Note: the PDK is modified. The flow below ran on IHP SG13G2 with a modified .lib file, in which the cells' delays, pin capacitances and power were randomly rescaled. The results are therefore not those of the original IHP SG13G2. The other PDK files (.lef, .gds, wire RC) are unchanged.

File: config.mk
export PLATFORM = ihp-sg13g2
export DESIGN_NAME = fifo_w_byte_packer
export DESIGN_NICKNAME = d
export VERILOG_FILES = /design/src/rtl/fifo_pkg.sv /design/src/rtl/fifo_w_byte_packer.sv
export SDC_FILE = /design/constraint.sdc
export NUM_CORES = 1
export LEC_CHECK = 0
export BUFFER_PORTS_ARGS = -buffer_cell sg13g2_buf_2
export CAP_MARGIN = 20
export CORE_ASPECT_RATIO = 0.9
export CORE_MARGIN = 20
export CORE_UTILIZATION = 30
export CTS_CLUSTER_SIZE = 7
export DETAILED_ROUTE_END_ITERATION = 12
export GPL_TIMING_DRIVEN = 0
export HOLD_SLACK_MARGIN = 0.12
export LIB_FILES = /design/modified/sg13g2_stdcell_typ_1p20V_25C.lib
export PLACE_DENSITY = 0.58
export SYNTH_ARGS = -nofsm -noshare
export SYNTH_HDL_FRONTEND = slang
export SYNTH_SLANG_ARGS = --single-unit
File: constraint.sdc
create_clock -name clk_w_i -period 1.7 [get_ports clk_w_i]
set_clock_uncertainty 0.1 [all_clocks]
set_input_delay 0.085 -clock clk_w_i [delete_from_list [all_inputs] [get_ports clk_w_i]]
set_output_delay 0.085 -clock clk_w_i [all_outputs]
set_load 0.005 [all_outputs]
File: src/rtl/fifo_pkg.sv
// Shared constants for the dual-clock 32-bit FIFO and its front ends.
package fifo_pkg;

    localparam int FIFO_DATA_WIDTH = 32;
    localparam int FIFO_DEPTH      = 16;
    localparam int BYTE_W          = 8;

    // Number of byte lanes in a word of width dw built from bw-bit bytes.
    function automatic int lanes_f(input int dw, input int bw);
        return dw / bw;
    endfunction

    localparam int LANES_C = lanes_f(FIFO_DATA_WIDTH, BYTE_W);

endpackage

File: src/rtl/fifo_w_byte_packer.sv
// Write-domain byte packer: gathers a valid/ready byte stream little-endian
// into FIFO words, padding and flushing partial words on s_last_i or after
// an idle timeout, and writes them through a single output register.
//
// Handshake: a byte moves on every rising clk_w_i edge where s_valid_i and
// s_ready_o are both high; s_data_i/s_last_i are only sampled on that edge.
// s_ready_o depends only on the output register and full_i, never on
// s_valid_i. The FIFO side has no ready: wen_o is a one-cycle write strobe
// that is never raised while full_i is high.
module fifo_w_byte_packer
    import fifo_pkg::*;
#(
    parameter int                DATA_WIDTH    = FIFO_DATA_WIDTH,
    parameter int                BYTE_W        = 8,
    parameter logic [BYTE_W-1:0] PAD_BYTE      = '0,
    parameter int                FLUSH_TIMEOUT = 64,
    parameter int                CNT_WIDTH     = 16
) (
    input  logic                  clk_w_i,
    input  logic                  rst_w_an_i,
    input  logic                  s_valid_i,
    input  logic [BYTE_W-1:0]     s_data_i,
    input  logic                  s_last_i,
    output logic                  s_ready_o,
    input  logic                  full_i,
    output logic                  wen_o,
    output logic [DATA_WIDTH-1:0] wdata_o,
    output logic                  partial_o,
    output logic [CNT_WIDTH-1:0]  word_cnt_o
);

    localparam int LANES = lanes_f(DATA_WIDTH, BYTE_W);
    localparam int LW    = (LANES > 1) ? $clog2(LANES) : 1;
    localparam int IW    = (FLUSH_TIMEOUT > 0) ? $clog2(FLUSH_TIMEOUT + 1) : 1;

    localparam logic [LW-1:0] LANE_LAST = LW'(LANES - 1);
    localparam logic [IW-1:0] IDLE_MAX  = IW'(FLUSH_TIMEOUT);
    localparam logic          TO_EN     = (FLUSH_TIMEOUT > 0);

    logic [DATA_WIDTH-1:0] acc_q, acc_d;
    logic [LW-1:0]         lane_q, lane_d;
    logic [DATA_WIDTH-1:0] out_q, out_d;
    logic                  pend_q, pend_d;
    logic [IW-1:0]         idle_q, idle_d;
    logic [CNT_WIDTH-1:0]  word_cnt_q, word_cnt_d;

    logic                  accept;
    logic                  completing;
    logic                  flush_hit;
    logic [DATA_WIDTH-1:0] merged;
    logic [DATA_WIDTH-1:0] byte_word;
    logic [DATA_WIDTH-1:0] flush_word;

    // The output register is free when empty or draining in this cycle.
    assign wen_o      = pend_q & ~full_i;
    assign s_ready_o  = ~pend_q | ~full_i;
    assign wdata_o    = out_q;
    assign partial_o  = (lane_q != '0);
    assign word_cnt_o = word_cnt_q;

    // Build the merged accumulator and both padded candidate words.
    always_comb begin
        merged     = acc_q;
        byte_word  = acc_q;
        flush_word = acc_q;
        for (int i = 0; i < LANES; i++) begin
            if (LW'(i) == lane_q) begin
                merged[i*BYTE_W +: BYTE_W]     = s_data_i;
                byte_word[i*BYTE_W +: BYTE_W]  = s_data_i;
                flush_word[i*BYTE_W +: BYTE_W] = PAD_BYTE;
            end else if (LW'(i) > lane_q) begin
                byte_word[i*BYTE_W +: BYTE_W]  = PAD_BYTE;
                flush_word[i*BYTE_W +: BYTE_W] = PAD_BYTE;
            end
        end
    end

    // Next-state logic: byte accept has priority over the idle flush.
    always_comb begin
        accept     = s_valid_i & s_ready_o;
        completing = accept & (s_last_i | (lane_q == LANE_LAST));
        flush_hit  = TO_EN & ~accept & (lane_q != '0) &
                     (idle_q == IDLE_MAX) & s_ready_o;

        acc_d      = acc_q;
        lane_d     = lane_q;
        out_d      = out_q;
        pend_d     = pend_q;
        idle_d     = idle_q;
        word_cnt_d = word_cnt_q;

        if (wen_o) begin
            pend_d     = 1'b0;
            word_cnt_d = word_cnt_q + 1'b1;
        end

        if (completing) begin
            out_d  = byte_word;
            pend_d = 1'b1;
            lane_d = '0;
            acc_d  = '0;
            idle_d = '0;
        end else if (accept) begin
            acc_d  = merged;
            lane_d = lane_q + 1'b1;
            idle_d = '0;
        end else if (flush_hit) begin
            out_d  = flush_word;
            pend_d = 1'b1;
            lane_d = '0;
            acc_d  = '0;
            idle_d = '0;
        end else if (!TO_EN || lane_q == '0) begin
            idle_d = '0;
        end else if (idle_q != IDLE_MAX) begin
            idle_d = idle_q + 1'b1;
        end
    end

    // State registers, cleared asynchronously so a reset drops wen_o at once.
    always_ff @(posedge clk_w_i or negedge rst_w_an_i) begin
        if (!rst_w_an_i) begin
            acc_q      <= '0;
            lane_q     <= '0;
            out_q      <= '0;
            pend_q     <= 1'b0;
            idle_q     <= '0;
            word_cnt_q <= '0;
        end else begin
            acc_q      <= acc_d;
            lane_q     <= lane_d;
            out_q      <= out_d;
            pend_q     <= pend_d;
            idle_q     <= idle_d;
            word_cnt_q <= word_cnt_d;
        end
    end

endmodule

File: ihp-sg13g2_excerpts/config.mk
# Some lines of ihp-sg13g2/config.mk
# A value set with ?= is a default, which the design's own settings replace.
export DONT_USE_CELLS += \
sg13g2_lgcp_1 \
sg13g2_sighold \
sg13g2_slgcp_1 \
sg13g2_dfrbp_2
export IO_PLACER_V ?= Metal2
export IO_PLACER_H ?= Metal3
export MIN_ROUTING_LAYER    ?= Metal2
export MAX_ROUTING_LAYER    ?= Metal5
File: ihp-sg13g2_excerpts/tech.lef
# Some lines of ihp-sg13g2/lef/sg13g2_tech.lef
LAYER Metal2
  TYPE ROUTING ;
  DIRECTION VERTICAL ;
  PITCH 0.48 ;
  WIDTH 0.20 ;
END Metal2
LAYER Metal3
  TYPE ROUTING ;
  DIRECTION HORIZONTAL ;
  PITCH 0.42 ;
  WIDTH 0.20 ;
END Metal3
LAYER Metal4
  TYPE ROUTING ;
  DIRECTION VERTICAL ;
  PITCH 0.48 ;
  WIDTH 0.20 ;
END Metal4
LAYER Metal5
  TYPE ROUTING ;
  DIRECTION HORIZONTAL ;
  PITCH 0.42 ;
  WIDTH 0.20 ;
END Metal5
# Some lines of ihp-sg13g2/lef/sg13g2_stdcell.lef
SITE CoreSite
  CLASS CORE ;
  SIZE 0.48 BY 3.78 ;
END CoreSite
File: ihp-sg13g2_excerpts/setRC.tcl
# Some lines of ihp-sg13g2/setRC.tcl
# Resistance in kohm and capacitance in pF, per um of wire. Final timing uses extracted values instead.
set_layer_rc -layer Metal2 -resistance 2.53519E-03 -capacitance 1.69121E-04
set_layer_rc -layer Metal3 -resistance 1.54329E-03 -capacitance 1.82832E-04
set_layer_rc -layer Metal4 -resistance 6.31424E-04 -capacitance 1.66454E-04
set_layer_rc -layer Metal5 -resistance 6.84051E-04 -capacitance 8.57431E-05
set_wire_rc -signal -resistance 2.07259E-03 -capacitance 1.73072E-04
set_wire_rc -clock -resistance 2.48603E-03 -capacitance 1.44812E-04
File: ihp-sg13g2_excerpts/modified/cells.lib
/* modified .lib (not the original values) */
/* An excerpt, not the whole library; the values are the modified ones that the flow read. It holds,
   for a selection of cell families, the type with the most total area after synthesis (run 1). Some
   cells of the worst setup path after layout (run 1) are included. Some of that path's arcs have
   their delay table, with only the index points near the path's slews and loads. Of an arc's
   conditions, only those that set its delay on the path are kept. The other tables are samples, cut
   to their first index points. Everything else is left out. */
/* /design/modified/sg13g2_stdcell_typ_1p20V_25C.lib (modified) */
library (sg13g2_stdcell_typ_1p20V_25C) {
  delay_model : table_lookup;
  capacitive_load_unit (1,pf);
  leakage_power_unit : "1pW";
  time_unit : "1ns";
  voltage_unit : "1V";
  nom_voltage : 1.2;
  power_lut_template (POWER_7x7ds1) {
    variable_1 : input_transition_time;
    variable_2 : total_output_net_capacitance;
  }
  lu_table_template (TIMING_DELAY_7x7ds1) {
    variable_1 : input_net_transition;
    variable_2 : total_output_net_capacitance;
  }
  power_lut_template (passive_POWER_7x1ds1) {
    variable_1 : input_transition_time;
  }
  cell (sg13g2_a21o_1) {
    area : 12.7008;
    cell_leakage_power : 123.471;
    pin (X) {
      direction : "output";
      function : "((A1*A2)+B1)";
    }
    pin (A1) {
      direction : "input";
      capacitance : 0.00255453;
    }
    pin (A2) {
      direction : "input";
      capacitance : 0.0026389;
    }
    pin (B1) {
      direction : "input";
      capacitance : 0.00247373;
    }
  }
  cell (sg13g2_a22oi_1) {
    area : 10.8486;
    pin (Y) {
      direction : "output";
      function : "!((A1*A2)+(B1*B2))";
      timing () {
        related_pin : "B1";
        timing_sense : negative_unate;
        timing_type : combinational;
        when : "(A1 * !A2)";
        cell_rise (TIMING_DELAY_7x7ds1) {
          index_1 ("0.0186, 0.0966");
          index_2 ("0.001, 0.0234");
          values ( \
            "0.0724055, 0.240392", \
            "0.111244, 0.286038" \
          );
        }
      }
    }
    pin (A1) {
      direction : "input";
      capacitance : 0.00291739;
    }
    pin (A2) {
      direction : "input";
      capacitance : 0.00290995;
    }
    pin (B1) {
      direction : "input";
      capacitance : 0.0028556;
    }
    pin (B2) {
      direction : "input";
      capacitance : 0.00283447;
    }
  }
  cell (sg13g2_and2_1) {
    area : 9.072;
    cell_leakage_power : 53.6679;
    pin (X) {
      direction : "output";
      function : "(A*B)";
      timing () {
        related_pin : "A";
        timing_sense : positive_unate;
        timing_type : combinational;
        cell_rise (TIMING_DELAY_7x7ds1) {
          index_1 ("0.0186, 0.0966, 0.174");
          index_2 ("0.001, 0.0234, 0.039");
          values ( \
            "0.0755791, 0.153993, 0.203815", \
            "0.112275, 0.191799, 0.241534", \
            "0.136357, 0.216822, 0.266815" \
          );
        }
      }
    }
    pin (A) {
      direction : "input";
      capacitance : 0.0019832;
    }
    pin (B) {
      direction : "input";
      capacitance : 0.00197817;
    }
  }
  cell (sg13g2_buf_16) {
    area : 45.36;
    cell_leakage_power : 858.942;
    pin (X) {
      direction : "output";
      function : "A";
    }
    pin (A) {
      direction : "input";
      capacitance : 0.0148334;
    }
  }
  cell (sg13g2_buf_4) {
    area : 14.5152;
    pin (X) {
      direction : "output";
      function : "A";
      timing () {
        related_pin : "A";
        timing_sense : positive_unate;
        timing_type : combinational;
        cell_fall (TIMING_DELAY_7x7ds1) {
          index_1 ("0.0186, 0.0966");
          index_2 ("0.001, 0.0936, 0.156");
          values ( \
            "0.0799291, 0.162107, 0.207436", \
            "0.127802, 0.21127, 0.2568" \
          );
        }
      }
    }
    pin (A) {
      direction : "input";
      capacitance : 0.00322087;
    }
  }
  cell (sg13g2_buf_8) {
    area : 23.5872;
    pin (X) {
      direction : "output";
      function : "A";
      timing () {
        related_pin : "A";
        timing_sense : positive_unate;
        timing_type : combinational;
        cell_rise (TIMING_DELAY_7x7ds1) {
          index_1 ("0.0966, 0.174, 0.3294");
          index_2 ("0.001, 0.1872, 0.312");
          values ( \
            "0.119908, 0.21465, 0.270609", \
            "0.151393, 0.248648, 0.304486", \
            "0.19692, 0.299887, 0.355274" \
          );
        }
      }
    }
    pin (A) {
      direction : "input";
      capacitance : 0.00745223;
    }
  }
  cell (sg13g2_dfrbpq_1) {
    area : 48.9888;
    cell_leakage_power : 285.889;
    pin (Q) {
      direction : "output";
      function : "IQ";
      timing () {
        related_pin : "CLK";
        timing_sense : non_unate;
        timing_type : rising_edge;
        cell_fall (TIMING_DELAY_7x7ds1) {
          index_1 ("0.0186, 0.0966");
          index_2 ("0.001, 0.0234, 0.039");
          values ( \
            "0.200571, 0.271853, 0.31685", \
            "0.249462, 0.320909, 0.366084" \
          );
        }
      }
    }
    pin (CLK) {
      direction : "input";
      capacitance : 0.00232653;
      internal_power () {
        rise_power (passive_POWER_7x1ds1) {
          index_1 ("0.0186, 0.0966, 0.174");
          values ( \
            "0.0128143, 0.0123662, 0.0123968" \
          );
        }
      }
    }
    pin (D) {
      direction : "input";
      capacitance : 0.00119248;
    }
    pin (RESET_B) {
      direction : "input";
      capacitance : 0.00427279;
    }
    ff (IQ,IQN) {
      clear : "RESET_B'";
      clocked_on : "CLK";
      next_state : "D";
    }
  }
  cell (sg13g2_inv_1) {
    area : 5.4432;
    cell_leakage_power : 48.5125;
    pin (Y) {
      direction : "output";
      function : "!(A)";
      timing () {
        related_pin : "A";
        timing_sense : negative_unate;
        timing_type : combinational;
        cell_rise (TIMING_DELAY_7x7ds1) {
          index_1 ("0.0186, 0.0966");
          index_2 ("0.001, 0.0234, 0.039");
          values ( \
            "0.0228268, 0.0942356, 0.142232", \
            "0.0442151, 0.141391, 0.1913" \
          );
        }
      }
    }
    pin (A) {
      direction : "input";
      capacitance : 0.00235131;
    }
  }
  cell (sg13g2_mux2_1) {
    area : 18.144;
    cell_leakage_power : 182.291;
    pin (X) {
      direction : "output";
      function : "(!S*A0)+(S*A1)";
      timing () {
        related_pin : "S";
        timing_sense : negative_unate;
        timing_type : combinational;
        when : "(A0 * !A1)";
        cell_fall (TIMING_DELAY_7x7ds1) {
          index_1 ("0.0186, 0.0966");
          index_2 ("0.001, 0.0234");
          values ( \
            "0.166328, 0.245621", \
            "0.20639, 0.285596" \
          );
        }
      }
      internal_power () {
        related_pin : "S";
        rise_power (POWER_7x7ds1) {
          index_1 ("0.0186, 0.0966");
          index_2 ("0.001, 0.0234");
          values ( \
            "0.00971214, 0.0101194", \
            "0.00961441, 0.010001" \
          );
        }
      }
    }
    pin (A0) {
      direction : "input";
      capacitance : 0.0020298;
    }
    pin (A1) {
      direction : "input";
      capacitance : 0.00210577;
    }
    pin (S) {
      direction : "input";
      capacitance : 0.00368673;
    }
  }
  cell (sg13g2_nand2_1) {
    area : 7.2576;
    cell_leakage_power : 56.8719;
    pin (Y) {
      direction : "output";
      function : "!(A*B)";
      timing () {
        related_pin : "A";
        timing_sense : negative_unate;
        timing_type : combinational;
        cell_rise (TIMING_DELAY_7x7ds1) {
          index_1 ("0.0186, 0.0966");
          index_2 ("0.001, 0.0234");
          values ( \
            "0.0209006, 0.0799115", \
            "0.0402092, 0.119152" \
          );
        }
      }
      internal_power () {
        related_pin : "B";
        rise_power (POWER_7x7ds1) {
          index_1 ("0.0186, 0.0966, 0.174");
          index_2 ("0.001, 0.0234, 0.039");
          values ( \
            "0.00197569, 0.00212513, 0.00210013", \
            "0.00182118, 0.00198725, 0.00199251", \
            "0.00193902, 0.00192479, 0.00196238" \
          );
        }
      }
    }
    pin (A) {
      direction : "input";
      capacitance : 0.00253962;
    }
    pin (B) {
      direction : "input";
      capacitance : 0.00262075;
    }
  }
  cell (sg13g2_nor2_1) {
    area : 7.2576;
    cell_leakage_power : 38.974;
    pin (Y) {
      direction : "output";
      function : "!(A+B)";
      timing () {
        related_pin : "A";
        timing_sense : negative_unate;
        timing_type : combinational;
        cell_rise (TIMING_DELAY_7x7ds1) {
          index_1 ("0.0186, 0.0966");
          index_2 ("0.001, 0.0234");
          values ( \
            "0.0352362, 0.14525", \
            "0.0551129, 0.171394" \
          );
        }
      }
    }
    pin (A) {
      direction : "input";
      capacitance : 0.00285824;
    }
    pin (B) {
      direction : "input";
      capacitance : 0.00274392;
    }
  }
  cell (sg13g2_o21ai_1) {
    area : 9.072;
    cell_leakage_power : 74.7176;
    pin (Y) {
      direction : "output";
      function : "!((A1+A2)*B1)";
      timing () {
        related_pin : "A1";
        timing_sense : negative_unate;
        timing_type : combinational;
        cell_rise (TIMING_DELAY_7x7ds1) {
          index_1 ("0.0186, 0.0966, 0.174");
          index_2 ("0.001, 0.0234");
          values ( \
            "0.0521364, 0.174429", \
            "0.0743717, 0.199705", \
            "0.0888295, 0.221337" \
          );
        }
      }
    }
    pin (A1) {
      direction : "input";
      capacitance : 0.00333783;
    }
    pin (A2) {
      direction : "input";
      capacitance : 0.00330719;
    }
    pin (B1) {
      direction : "input";
      capacitance : 0.00317753;
    }
  }
  cell (sg13g2_or2_1) {
    area : 9.072;
    cell_leakage_power : 60.8944;
    pin (X) {
      direction : "output";
      function : "(A+B)";
      timing () {
        related_pin : "A";
        timing_sense : positive_unate;
        timing_type : combinational;
        cell_rise (TIMING_DELAY_7x7ds1) {
          index_1 ("0.0186, 0.0966, 0.174");
          index_2 ("0.001, 0.0234");
          values ( \
            "0.0670764, 0.145586", \
            "0.111301, 0.190433", \
            "0.139821, 0.219988" \
          );
        }
      }
    }
    pin (A) {
      direction : "input";
      capacitance : 0.0017775;
    }
    pin (B) {
      direction : "input";
      capacitance : 0.00165393;
    }
  }
  cell (sg13g2_xnor2_1) {
    area : 14.5152;
    cell_leakage_power : 153.866;
    pin (Y) {
      direction : "output";
      function : "!(A^B)";
      timing () {
        related_pin : "A";
        timing_sense : non_unate;
        timing_type : combinational;
        cell_rise (TIMING_DELAY_7x7ds1) {
          index_1 ("0.0186, 0.0966, 0.174");
          index_2 ("0.001, 0.0234, 0.039");
          values ( \
            "0.0641874, 0.21997, 0.326089", \
            "0.0966866, 0.257928, 0.364477", \
            "0.116876, 0.290713, 0.398183" \
          );
        }
      }
    }
    pin (A) {
      direction : "input";
      capacitance : 0.00432878;
    }
    pin (B) {
      direction : "input";
      capacitance : 0.003918;
    }
  }
}
The following results are with the modified .lib, not the original.
### Yosys cells after proc, flatten, opt, wreduce, memory -nomap -nowiden

Index checks and enable logic that the tools add are counted.

* memory bits (writable): 0
* flip-flop bits (word level): 90
* bits in read-only memories: 0
* output and inout bits: 51
* input port bits: 13
* bits in latches: 0
* logic and storage cells: 77
* memories kept: 0

* bitwise operators: 11
* reduce and logical (&&, ||, !) cells: 9
* multiplexer cells: 32
* add/sub/neg operators: 3
* $lt $le $gt $ge: 3
* shifts and indexed selects: 0
* $mul: 0
* divide/modulo/power cells: 0
* equality and inequality tests: 10

Operators with widths (number)
* two-way mux 32 bit: 6
* two-way mux 8 bit: 14
* two-way mux 7 bit: 5
* adder 16 x 1 -> 16 bit (second input constant): 1
* inequality test 3 x 1 -> 1 bit (second input constant): 3
* AND reduction 2 bit: 4
* adder 7 x 1 -> 7 bit (second input constant): 1
* equality test 7 bit (second input constant): 1
* inequality test 7 bit (second input constant): 1
* bitwise AND 1 bit: 6
* two-way mux 2 bit: 3
* nonzero test 5 bit: 1
* equality test 2 bit (first input constant): 2
* > comparator 2 bit (first input constant): 2
* two-way mux 1 bit: 4
* nonzero test 2 bit: 2
* inverter 1 bit: 3
* nonzero test 3 bit: 1
* adder 2 x 1 -> 2 bit (second input constant): 1
* equality test 1 x 2 -> 1 bit (first input constant): 1
* equality test 2 bit (second input constant): 1
* > comparator 1 x 2 -> 1 bit (first input constant): 1
* logical NOT 2 bit: 1
* inequality test 2 x 1 -> 1 bit (second input constant): 1
* bitwise OR 1 bit: 2

### Longest topological paths before layout

Gate-level depths: netlist (run 1).

* depth in word-level cells: 10
* mapped depth: 7

### Least setup slack after synthesis (run 1)

No wires, ideal clock.

* path type: register to register
* from: register idle_q[0]
* to: register out_q[10] (netlist: wdata_o[10])
* arrival: 1.107 ns
* cell stages (with the launch flop): 8
* period minus slack after synthesis: 1.368 ns
* library setup time: 0.161 ns
* setup slack: 0.332 ns
* buffers on the path: 3
* cell sequence: dfrbpq_1 -> nor3_2 -> and3_1 -> buf_8 -> a22oi_1 -> buf_4 -> buf_16 -> mux2_1

* cells in the longest elaborated chain, start to end: 5

Ends and longest elaborated chain
* start: declaration: RTL line fifo_w_byte_packer.sv:44 `logic [IW-1:0] idle_q, idle_d;`
* start signal: assignment: RTL line fifo_w_byte_packer.sv:134 `idle_q <= idle_d;`
* equality test 7 bit: RTL line fifo_w_byte_packer.sv:83 `(idle_q == IDLE_MAX) & s_ready_o;`
* bitwise AND 1 bit: RTL line fifo_w_byte_packer.sv:82 `flush_hit = TO_EN & ~accept & (lane_q != '0) &`
* bitwise AND 1 bit: RTL line fifo_w_byte_packer.sv:83
* nonzero test 2 bit (no source line)
* AND reduction 2 bit (no source line)
* end signal: assignment: RTL line fifo_w_byte_packer.sv:132 `out_q <= out_d;`
* end: declaration: RTL line fifo_w_byte_packer.sv:42 `logic [DATA_WIDTH-1:0] out_q, out_d;`

No other way between the ends.
A chain may end at the register's enable or synchronous reset.

### Worst setup path after layout (run 1)

* from: register lane_q[0]
* to: register out_q[19] (netlist: wdata_o[19])

* cells in the longest elaborated chain, start to end: 6
* elaborated cells between the ends (all ways): 18
* those cells by class: order compare (1); eq/ne (3); mux (6); bitwise (5); reduce/logical (3)

Ends and longest elaborated chain
* start: declaration: RTL line fifo_w_byte_packer.sv:41 `logic [LW-1:0] lane_q, lane_d;`
* start signal: assignment: RTL line fifo_w_byte_packer.sv:131 `lane_q <= lane_d;`
* > comparator 2 bit / nonzero test 2 bit (equally long branches): RTL line fifo_w_byte_packer.sv:71, fifo_w_byte_packer.sv:82
* two-way mux 8 bit / bitwise AND 1 bit (equally long branches): RTL line fifo_w_byte_packer.sv:71, fifo_w_byte_packer.sv:82
* two-way mux 8 bit / bitwise AND 1 bit (equally long branches): RTL line fifo_w_byte_packer.sv:67, fifo_w_byte_packer.sv:82
* two-way mux 32 bit / bitwise AND 1 bit (equally long branches): RTL line fifo_w_byte_packer.sv:107, fifo_w_byte_packer.sv:83
* two-way mux 32 bit / nonzero test 2 bit (equally long branches)
* two-way mux 32 bit / AND reduction 2 bit (equally long branches)

Several ways; a longest one is shown, not always the timed one. The select of a mux whose other input is x is not followed.

### Use of the excerpt's cells after synthesis (run 1)

Instances and area
* dfrbpq_1: number 82, area of all instances 4017.1 sq um
* mux2_1: number 24, area of all instances 435.5 sq um
* nand2_1: number 52, area of all instances 377.4 sq um
* a21o_1: number 25, area of all instances 317.5 sq um
* o21ai_1: number 33, area of all instances 299.4 sq um
* and2_1: number 27, area of all instances 244.9 sq um
* xnor2_1: number 16, area of all instances 232.2 sq um
* inv_1: number 19, area of all instances 103.4 sq um
* buf_16: number 2, area of all instances 90.7 sq um
* nor2_1: number 11, area of all instances 79.8 sq um
* buf_8: number 2, area of all instances 47.2 sq um
* buf_4: number 2, area of all instances 29.0 sq um
* a22oi_1: number 2, area of all instances 21.7 sq um
* or2_1: number 2, area of all instances 18.1 sq um
* types not in the excerpt (18): number 60, area of all instances 647.7 sq um
* all cells: number 359, area of all instances 6961.8 sq um

### Worst setup path after layout (run 1), arc by arc

With extracted wires. A load is pins plus wire; the timer also models wire resistance, so a delay can differ from the table's value at that load.

* path type: register to register
* launch clock arrival: 0.3608 ns

Arcs
* dfrbpq_1: pins CLK -> Q, edge in and out rise -> fall, input wire delay 0.0000 ns, input slew 0.0365 ns, output load 0.0066 pF, cell delay 0.2295 ns
* buf_4: pins A -> X, edge in and out fall -> fall, input wire delay 0.0000 ns, input slew 0.0383 ns, output load 0.0158 pF, cell delay 0.1052 ns
* buf_4: pins A -> X, edge in and out fall -> fall, input wire delay 0.0002 ns, input slew 0.0347 ns, output load 0.0314 pF, cell delay 0.1167 ns
* a21o_1: pins A2 -> X, edge in and out fall -> fall, input wire delay 0.0005 ns, input slew 0.0484 ns, output load 0.0076 pF, cell delay 0.1671 ns
* a22oi_1: pins B1 -> Y, edge in and out fall -> rise, input wire delay 0.0000 ns, input slew 0.0509 ns, output load 0.0092 pF, cell delay 0.1507 ns
* buf_8: pins A -> X, edge in and out rise -> rise, input wire delay 0.0001 ns, input slew 0.1459 ns, output load 0.0540 pF, cell delay 0.1671 ns
* buf_16: pins A -> X, edge in and out rise -> rise, input wire delay 0.0010 ns, input slew 0.0557 ns, output load 0.0215 pF, cell delay 0.0998 ns
* buf_4: pins A -> X, edge in and out rise -> rise, input wire delay 0.0001 ns, input slew 0.0269 ns, output load 0.0444 pF, cell delay 0.1416 ns
* mux2_1: pins S -> X, edge in and out rise -> fall, input wire delay 0.0001 ns, input slew 0.0754 ns, output load 0.0041 pF, cell delay 0.2066 ns

* arrival: 1.7472 ns
* required time: 1.8112 ns
* setup slack: 0.0639 ns

The following results are with the modified .lib, not the original.
==> results of run 1 <==
==> timing repair <==
action	4_1_cts	5_1_grt
setup buffers	1	0
pin swaps	0	1
resized for setup	10	7
endpoints found under the setup margin	32	31
hold buffers	12	0
endpoints found under the hold margin	67	0
==> worst register-to-register path, delay by kind of cell (launching register included) <==
| kind | cells | stage delay (ps) |
|---|---|---|
| flip-flops | 1 | 230 |
| AO/OA/AOI/OAI | 2 | 320 |
| multiplexers | 1 | 210 |
| buffers and inverters | 5 | 640 |
==> power groups by stage <==
stage | clock network, mW | logic [mW] | registers (mW)
final | 2.06 | 0.607 | 3.48
after global routing | 2.17 | 0.672 | 3.49
after CTS | 2.09 | 0.614 | 3.48
after detailed placement | 0 | 0.582 | 3.51
after global placement | 0 | 0.558 | 3.51
after floorplan | 0 | 0.327 | 3.50
==> metal layers <==
| metal | share of wire | vias up | track usage | routed length (um) |
|---|---|---|---|---|
| Metal1 | - | 1522 | - | - |
| Metal4 | 0.0094 | 0 | 0 | 129 |
| Metal5 | 0 | - | 0 | 0 |
| Metal3 | 0.48 | 30 | 0.0901 | 6620 |
| Metal2 | 0.51 | 1328 | 0.118 | 7040 |
==> kinds of logic (layout without fill, tap and decap cells) <==
| group | after synthesis | in the layout |
|---|---|---|
| flip-flops | 82 | 82 |
| AND/OR/NAND/NOR | 128 | 128 |
| AO/OA/AOI/OAI | 63 | 63 |
| buffers and inverters | 40 | 170 |
| multiplexers | 24 | 24 |
| XOR/XNOR | 22 | 22 |
==> final cells by class <==
type | count | area share
multi-input cells | 237 | 0.292
repair buffers | 100 | 0.114
inverters | 21 | 0.0134
plain buffers | 18 | 0.0305
clock inverters | 14 | 0.00866
clock buffers | 17 | 0.0852
flip-flops and latches | 82 | 0.456
==> stage by stage <==
stage / std cells / area, um2 / util / setup slack [ps] / setup TNS, ps
global placement: 422 / 7530 / 0.336 / -39.2 / -2060
floorplan: 359 / 6960 / - / 332 / 0
finish: 489 / 8800 / 0.392 / 63.9 / 0
CTS: 490 / 8780 / 0.391 / 0.775 / 0
global route: 489 / 8800 / 0.392 / 15.4 / 0
detailed placement: 446 / 7710 / 0.344 / -238 / -5110
==> state kept, by name (all words and copies together), names as in the netlist <==
| name | count |
|---|---|
| wdata_o | 32 |
| idle_q | 7 |
| pend_q | 1 |
| acc_q | 24 |
| lane_q | 2 |
| word_cnt_o | 16 |
==> cells in the final DEF (no fill, tap or decap), types with 2 or more instances in the layout <==
cell / netlist / layout
a21o_1: 25 / 25
o21ai_1: 33 / 33
nor2_1: 11 / 10
dlygate4sd3_1: 0 / 12
buf_1: 10 / 26
buf_2: 3 / 69
buf_8: 2 / 5
inv_1: 19 / 33
xnor2_1: 16 / 16
nand4_1: 8 / 8
a21oi_1: 2 / 2
and2_1: 27 / 27
or2_1: 2 / 2
nor4_1: 2 / 2
and4_1: 4 / 4
inv_2: 2 / 2
a22oi_1: 2 / 2
and3_1: 3 / 3
mux2_1: 24 / 24
nor3_2: 2 / 3
nand3_1: 7 / 7
dfrbpq_1: 82 / 82
nand2_1: 52 / 52
nor3_1: 3 / 2
buf_4: 2 / 5
nor2b_1: 3 / 3
buf_16: 2 / 18
xor2_1: 6 / 6
==> worst paths after layout <==
kind	startpoint	endpoint	cells after the start	slack, ps
max in group asynchronous	rst_w_an_i	acc_q[14]$_DFFE_PN0P_	5	150
min in group asynchronous	rst_w_an_i	idle_q[5]$_DFFE_PN0P_	3	570
worst min-delay path	full_i	acc_q[16]$_DFFE_PN0P_	6	220
worst min register to register	acc_q[14]$_DFFE_PN0P_	acc_q[14]$_DFFE_PN0P_	2	240
worst max register to register	lane_q[0]$_DFFE_PN0P_	wdata_o[19]$_DFFE_PN0P_	8	60
worst max-delay path	lane_q[0]$_DFFE_PN0P_	wdata_o[19]$_DFFE_PN0P_	8	60
==> impl_metrics.ini, run 1 <==
[outcome]
status = complete, but fails checks
violations = fanout limit

[setup_path]
crit_chain = buf_4 > buf_4 > a21o_1 > a22oi_1 > buf_8 > buf_16 > buf_4 > mux2_1
crit_path_max_fanout = 8
cp_top_family = buffers and inverters
crit_path_max_incr_delay_ps = 230
cp_data_required_time_ps = 1810
start_kind = flop
crit_path_frequent_cell = buf_4
critPathKind = flop to flop
crit_arrival_ps = 1750
critPathSlowestCell = dfrbpq_1
crit_buf_inv = 5
endpoint_kind = flop

[floorplanning]
die-area_mm2 = 0.0370
row_count = 37
ioPinCount = 64
dieWidth_um = 201
die_height_um = 185
core_mm2 = 0.0224
start_util = 0.310
n_tap_cell = 0

[detailed_routing]
drc = 0
dr.pass1.iters = 4
wl_per_cell_um = 28.2
postRouteAntennaNets = 0
drt_iter0_markers = 108
dr_total_vias = 2880
via_per_inst = 5.89
routed_wl_um = 13800

[global_routing]
grt_max_degree = 17
grt-ovfl-total = 0
antenna_found_initial = 0
grt_usage = 0.0513
grt_pass1_wl_um = 21100
grt_pass1_vias = 3166

[clock_tree]
clkLatencyLatePin_ps = 360
htreeDepth = 4
cts_tree = done
cts.clk_slew.worst_paths_ps = 40
cts_root_buffer = buf_8
clk_path_buf_depth = 2
numCtsBuffers = 17
cts.sink_count = 82

[synthesis]
synth_compound_area_frac = 0.0964
ys.flop_type = dfrbpq_1
synth_area_leaders = dfrbpq_1 58%, mux2_1 6.3%, nand2_1 5.4%
postSynthCellCount = 359
syn_area_mm2 = 0.00696
synth_comb_area_leader = simple AND/OR/NAND/NOR gates
ys_seq_area_frac = 0.577
syn-num-nets = 372
post-synth-top-count-cell = dfrbpq_1
synth_commonest_cells = 82 x dfrbpq_1, 52 x nand2_1, 33 x o21ai_1, 27 x and2_1, 25 x a21o_1
synthMuxAreaShare = 0.0625
synth_seq_cells = 82
ys_types = 32
yosysTopAreaCell = dfrbpq_1
yosysWarnings = 1
syn_avg_cell_area_um2 = 19.4
synth_top_area_frac = 0.577
synth-simple-area-share = 0.163
synth_xor_xnor_area_share = 0.0459

[pwr]
intPower_mw = 5.21
sw_frac_of_total = 0.151
cellPowerDensity_mw_per_mm2 = 698
power_switching_uw = 929
leakagePower_nw = 422
irDropWorstVdd_uv = 9160
p_total_mw = 6.14
p_comb_frac = 0.099
seq_power_share = 0.566
clockPowerShare = 0.335

[timing]
slew_headroom = 0.771
worst_slew_pin_slew_ps = 575
min_period_ps = 1640
finalCritPeriodShare = 0.962
setup_viol = 0
drv_fanout = 1
drv_slew = 0
hold_viol_final = 0
fmax_mhz = 611
holdWs_ps = 219
rsz0062_at_grt = no

[cells_and_area]
fillerInstances = 1389
areaGrowthSynthToFinish_pct = 26.4
antenna_cells = 0
multi_input_area_mm2 = 0.00257
seqCellArea_mm2 = 0.00402
drive_gt1_frac = 0.213
fin_nets = 490

[placement]
gp_congestion = 0.494
port_buffers = 63
hpwlAfterDp_um = 10400

[flow_run]
maxCapViolCount = 0

[hold_path]
hp-class = input port to flop
Power figures use the tool's default switching activity.
==> run 2: changes to the inputs <==
- CORE_UTILIZATION: 30 -> 49
- PLACE_DENSITY: 0.58 -> 0.82
The following results are with the modified .lib, not the original.
==> run 2 against run 1 <==
Effect of this change: the run still ends with fanout limit unresolved; sequential cell count did not move; via count grew 4.3%; die area shrank 31%; setup slack got worse by 56 ps; power down 13%; global-route usage up 2.2 points; first-iteration DRC count increased by 98%; final cell count grew 0.61%; critical path depth up 2; critical path type is now input port to flop; largest cell class unchanged; highest routed layer unchanged.
==> impl_metrics.ini, run 2 (synthesized netlist as in run 1, its figures left out) <==
[clock_tree]
numCtsBuffers = 17
cts_tree = done
cts_root_buffer = buf_4
clk_path_buf_depth = 2
cts.clk_slew.worst_paths_ps = 50
htreeDepth = 4
cts.sink_count = 82
clkLatencyLatePin_ps = 420

[global_routing]
grt_usage = 0.0733
grt_pass1_vias = 3140
grt_max_degree = 17
grt_pass1_wl_um = 21100
antenna_found_initial = 0
grt-ovfl-total = 0

[detailed_routing]
wl_per_cell_um = 28.2
postRouteAntennaNets = 0
routed_wl_um = 13900
drc = 0
dr_total_vias = 3004
dr.pass1.iters = 4
via_per_inst = 6.11
drt_iter0_markers = 214

[hold_path]
hp-class = flop to flop
min_from = acc_q[13]$_DFFE_PN0P_

[cells_and_area]
drive_gt1_frac = 0.215
areaGrowthSynthToFinish_pct = 22.3
final_cell_mix = 80 x dfrbpq_1, 67 x buf_2, 52 x nand2_1, 33 x inv_1, 33 x o21ai_1
final_area_mm2 = 0.00851
finalCoreUtilization = 0.620
fin_nets = 493
antenna_cells = 0
largest_reg_flops = 32
final_common_cell = dfrbpq_1
final_cell_count_no_fill = 492

[setup_path]
start_kind = input port
reg2reg_to = wdata_o[25]$_DFFE_PN0P_
r2r_start = lane_q[0]$_DFFE_PN0P_
critPathKind = input port to flop
crit_arrival_ps = 1860
endpoint_kind = flop
cp_data_required_time_ps = 1870
critPathCapture = wdata_o[25]$_DFFE_PN0P_
r2r_slack_ps = 30
r2r_cells = 8
cp-startpoint = s_valid_i
crit_path_max_fanout = 8

[floorplanning]
ioPinCount = 64
die_height_um = 153
row_count = 29
core_mm2 = 0.0137
die-area_mm2 = 0.0254
n_tap_cell = 0
dieWidth_um = 166
start_util = 0.507

[placement]
hpwlAfterDp_um = 9940
place_area_mm2 = 0.00771
gp_congestion = 0.531
dp_slack_ps = -323
dp.cells = 446
port_buffers = 63

[timing]
setup_viol = 0
fmax_mhz = 591
hold_viol_final = 0
min_period_ps = 1690
slew_headroom = 0.778
drv_slew = 0
worst_slew_pin_slew_ps = 557
layout_setup_ws_ps = 7.49
drv_fanout = 1
finalCritPeriodShare = 0.996

[outcome]
violations = fanout limit
status = complete, but fails checks

[flow_run]
maxCapViolCount = 0

[pwr]
leakagePower_nw = 192
irDropWorstVdd_uv = 11900
p_total_mw = 5.35
cellPowerDensity_mw_per_mm2 = 628
==> run 2: layout make-up <==
type	count	area (um2)
Clock inverter	14	76.2
Sequential cell	82	4020
Inverter	21	118
Timing Repair Buffer	103	1050
Multi-Input combinational cell	237	2590
Clock buffer	17	392
Buffer	18	267
Fill cell	661	5220
==> run 2: what timing repair did <==
action | in CTS | in global routing
resized for setup | 12 | 10
endpoints found under the hold margin | 68 | 0
endpoints found under the setup margin | 31 | 44
setup buffers | 2 | 2
pin swaps | 1 | 2
gates cloned | 0 | 0
hold buffers | 12 | 0
==> run 2: worst min path at each step <==
| stage | to | slack (ps) | depth (start not counted) |
|---|---|---|---|
| 3_5_place_dp | word_cnt_o[0]$_DFFE_PN0P_ | 220 | 3 |
| 6_report | acc_q[13]$_DFFE_PN0P_ | 240 | 2 |
| 2_1_floorplan | acc_q[10]$_DFFE_PN0P_ | 80 | 2 |
| 3_3_place_gp | acc_q[15]$_DFFE_PN0P_ | 210 | 3 |
| 5_1_grt | acc_q[10]$_DFFE_PN0P_ | 260 | 2 |
| 4_1_cts | acc_q[10]$_DFFE_PN0P_ | 240 | 2 |
==> run 2: per-layer routing <==
metal   vias to the layer above  track usage  routed length [um]
Metal4                        0     0.000717                 605
Metal3                      101        0.116                6130
Metal5                        -            0                   0
Metal1                     1525            -                   -
Metal2                     1378        0.186                7120
==> run 2: metrics by stage <==
| step | hold slack, ps | TNS, ps |
|---|---|---|
| 3_5_place_dp | 220 | -6820 |
| 5_1_grt | 258 | -122 |
| 2_1_floorplan | 79.6 | 0 |
| 6_report | 244 | 0 |
| 3_3_place_gp | 207 | 0 |
| 4_1_cts | 243 | 0 |
==> run 2: power breakdown <==
| group | switching (mW) | total [mW] | internal [mW] |
|---|---|---|---|
| combinational | 0.274 | 0.633 | 0.359 |
| sequential | 0.0933 | 3.47 | 3.38 |
| clock | 0.476 | 1.24 | 0.764 |
| total | 0.844 | 5.35 | 4.50 |
==> run 2: critical path, stage by stage <==
cell and delay [ps]:
dlygate4sd3_1 470, buf_2 110, buf_2 110, buf_1 180, nor3_2 140, a22oi_1 190, buf_8 170, buf_8 110
buf_4 130, a21o_1 160
==> run 3: changes to the inputs <==
- SETUP_SLACK_MARGIN: not set -> 0.02
The following results are with the modified .lib, not the original.
==> run 3 against run 2 <==
Effect of this change: the run still ends with fanout limit unresolved; sequential power barely moved; non-clock buffer count grew 3; count of clock-buffer cells in the layout did not move; critical path type is now flop to flop; largest power group unchanged; highest routed layer is now Metal5.
==> impl_metrics.ini, run 3 (synthesized netlist as in run 1, its figures left out) <==
[detailed_routing]
wl_per_cell_um = 28.1
postRouteAntennaNets = 0
routed_wl_um = 13900
dr.pass1.iters = 4
drc = 0
via_per_inst = 6.16
drt_iter0_markers = 164
dr_total_vias = 3049

[global_routing]
antenna_found_initial = 0
grt_pass1_wl_um = 21200
grt_max_degree = 17
grt_usage = 0.0736
grt-ovfl-total = 0
grt_pass1_vias = 3147

[cells_and_area]
fin_nets = 496
largest_reg_flops = 32
final_cell_mix = 79 x dfrbpq_1, 69 x buf_2, 52 x nand2_1
final_area_mm2 = 0.00856
finalCoreUtilization = 0.623
fillerInstances = 657
final_cell_count_no_fill = 495
drive_gt1_frac = 0.218
final_common_cell = dfrbpq_1
areaGrowthSynthToFinish_pct = 22.9
antenna_cells = 0

[timing]
hold_viol_final = 0
setup_viol = 0
drv_slew = 0
min_period_ps = 1620
fmax_mhz = 617
slew_headroom = 0.783
worst_slew_pin_slew_ps = 543
drv_fanout = 1
rsz0062_at_grt = no
finalCritPeriodShare = 0.953
layout_setup_ws_ps = 79.6

[clock_tree]
clk_path_buf_depth = 2
htreeDepth = 4
cts_tree = done
cts.sink_count = 82
numCtsBuffers = 17
cts_root_buffer = buf_4
cts.clk_slew.worst_paths_ps = 50
clkLatencyLatePin_ps = 420

[floorplanning]
row_count = 29
dieWidth_um = 166
die-area_mm2 = 0.0254
n_tap_cell = 0
start_util = 0.507
ioPinCount = 64
core_mm2 = 0.0137
die_height_um = 153

[setup_path]
r2r_start = lane_q[0]$_DFFE_PN0P_
crit_arrival_ps = 1790
crit_buf_inv = 4
crit_chain = buf_8 > a21o_1 > a22oi_1 > buf_8 > buf_16 > buf_8 > mux2_1
crit_path_max_fanout = 8
crit_path_frequent_cell = buf_8
critPathKind = flop to flop
reg2reg_to = wdata_o[15]$_DFFE_PN0P_
cp_top_family = buffers and inverters
start_kind = flop
cp-startpoint = lane_q[0]$_DFFE_PN0P_
crit_path_max_incr_delay_ps = 280
r2r_slack_ps = 80
endpoint_kind = flop
critPathSlowestCell = dfrbpq_1
crit_cells = 7
cp_data_required_time_ps = 1860
r2r_cells = 7

[pwr]
p_total_mw = 5.36
leakagePower_nw = 192
cellPowerDensity_mw_per_mm2 = 626
irDropWorstVdd_uv = 14500

[placement]
port_buffers = 63
hpwlAfterDp_um = 9940
dp_slack_ps = -323
gp_congestion = 0.531
dp.cells = 446
place_area_mm2 = 0.00771

[flow_run]
maxCapViolCount = 0

[outcome]
status = complete, but fails checks
violations = fanout limit

[hold_path]
min_from = acc_q[13]$_DFFE_PN0P_
hp-class = flop to flop
whs_path_depth = 2
holdPathEnd = acc_q[13]$_DFFE_PN0P_
==> run 3: changes by cell type in the layout (fill, tap and decap cells not counted), sizes merged <==
cell / delta
buf: +3
==> run 3: power breakdown <==
| group | total [mW] | internal (mW) | switching (mW) |
|---|---|---|---|
| registers | 3.47 | 3.38 | 0.0933 |
| logic | 0.641 | 0.364 | 0.276 |
| clock network | 1.24 | 0.764 | 0.476 |
==> run 3: routing by layer <==
metal,track usage,vias up,wire length (um)
Metal5,0,-,40
Metal4,0,2,612
Metal3,0.116,115,6090
Metal2,0.187,1401,7150
Metal1,-,1531,-
==> run 3: stage by stage <==
stage | TNS (ps) | hold slack [ps]
finish | 0 | 246
global route | 0 | 258
CTS | 0 | 243
detailed placement | -6820 | 220
global placement | 0 | 207
floorplan | 0 | 79.6
==> run 3: cell type report <==
type                            count  area (um2)  area share
Sequential cell                    82        4020       0.470
Inverter                           21         118      0.0138
Buffer                             17         269      0.0314
Clock buffer                       17         392      0.0458
Timing Repair Buffer              107        1090       0.128
Clock inverter                     14        76.2     0.00891
Multi-Input combinational cell    237        2590       0.302
==> run 3: how the worst max path moves through the flow <==
stage	to	slack [ps]
2_1_floorplan	wdata_o[10]$_DFFE_PN0P_	330
3_3_place_gp	word_cnt_o[14]$_DFFE_PN0P_	20
3_5_place_dp	wdata_o[20]$_DFFE_PN0P_	-320
4_1_cts	wdata_o[7]$_DFFE_PN0P_	30
5_1_grt	wdata_o[14]$_DFFE_PN0P_	10
6_report	wdata_o[15]$_DFFE_PN0P_	80
==> run 3: timing repair <==
item / 4_1_cts / 5_1_grt
endpoints found under the hold margin: 68 / 0
endpoints found under the setup margin: 43 / 46
resized for setup: 14 / 13
setup buffers: 2 / 6
hold buffers: 12 / 0
pin swaps: 1 / 2
==> run 3: worst reg2reg max path, stage by stage, from the launching register on <==
cell and delay [ps]:
dfrbpq_1 280, buf_8 140, a21o_1 180, a22oi_1 190, buf_8 180, buf_16 100
buf_8 110, mux2_1 200
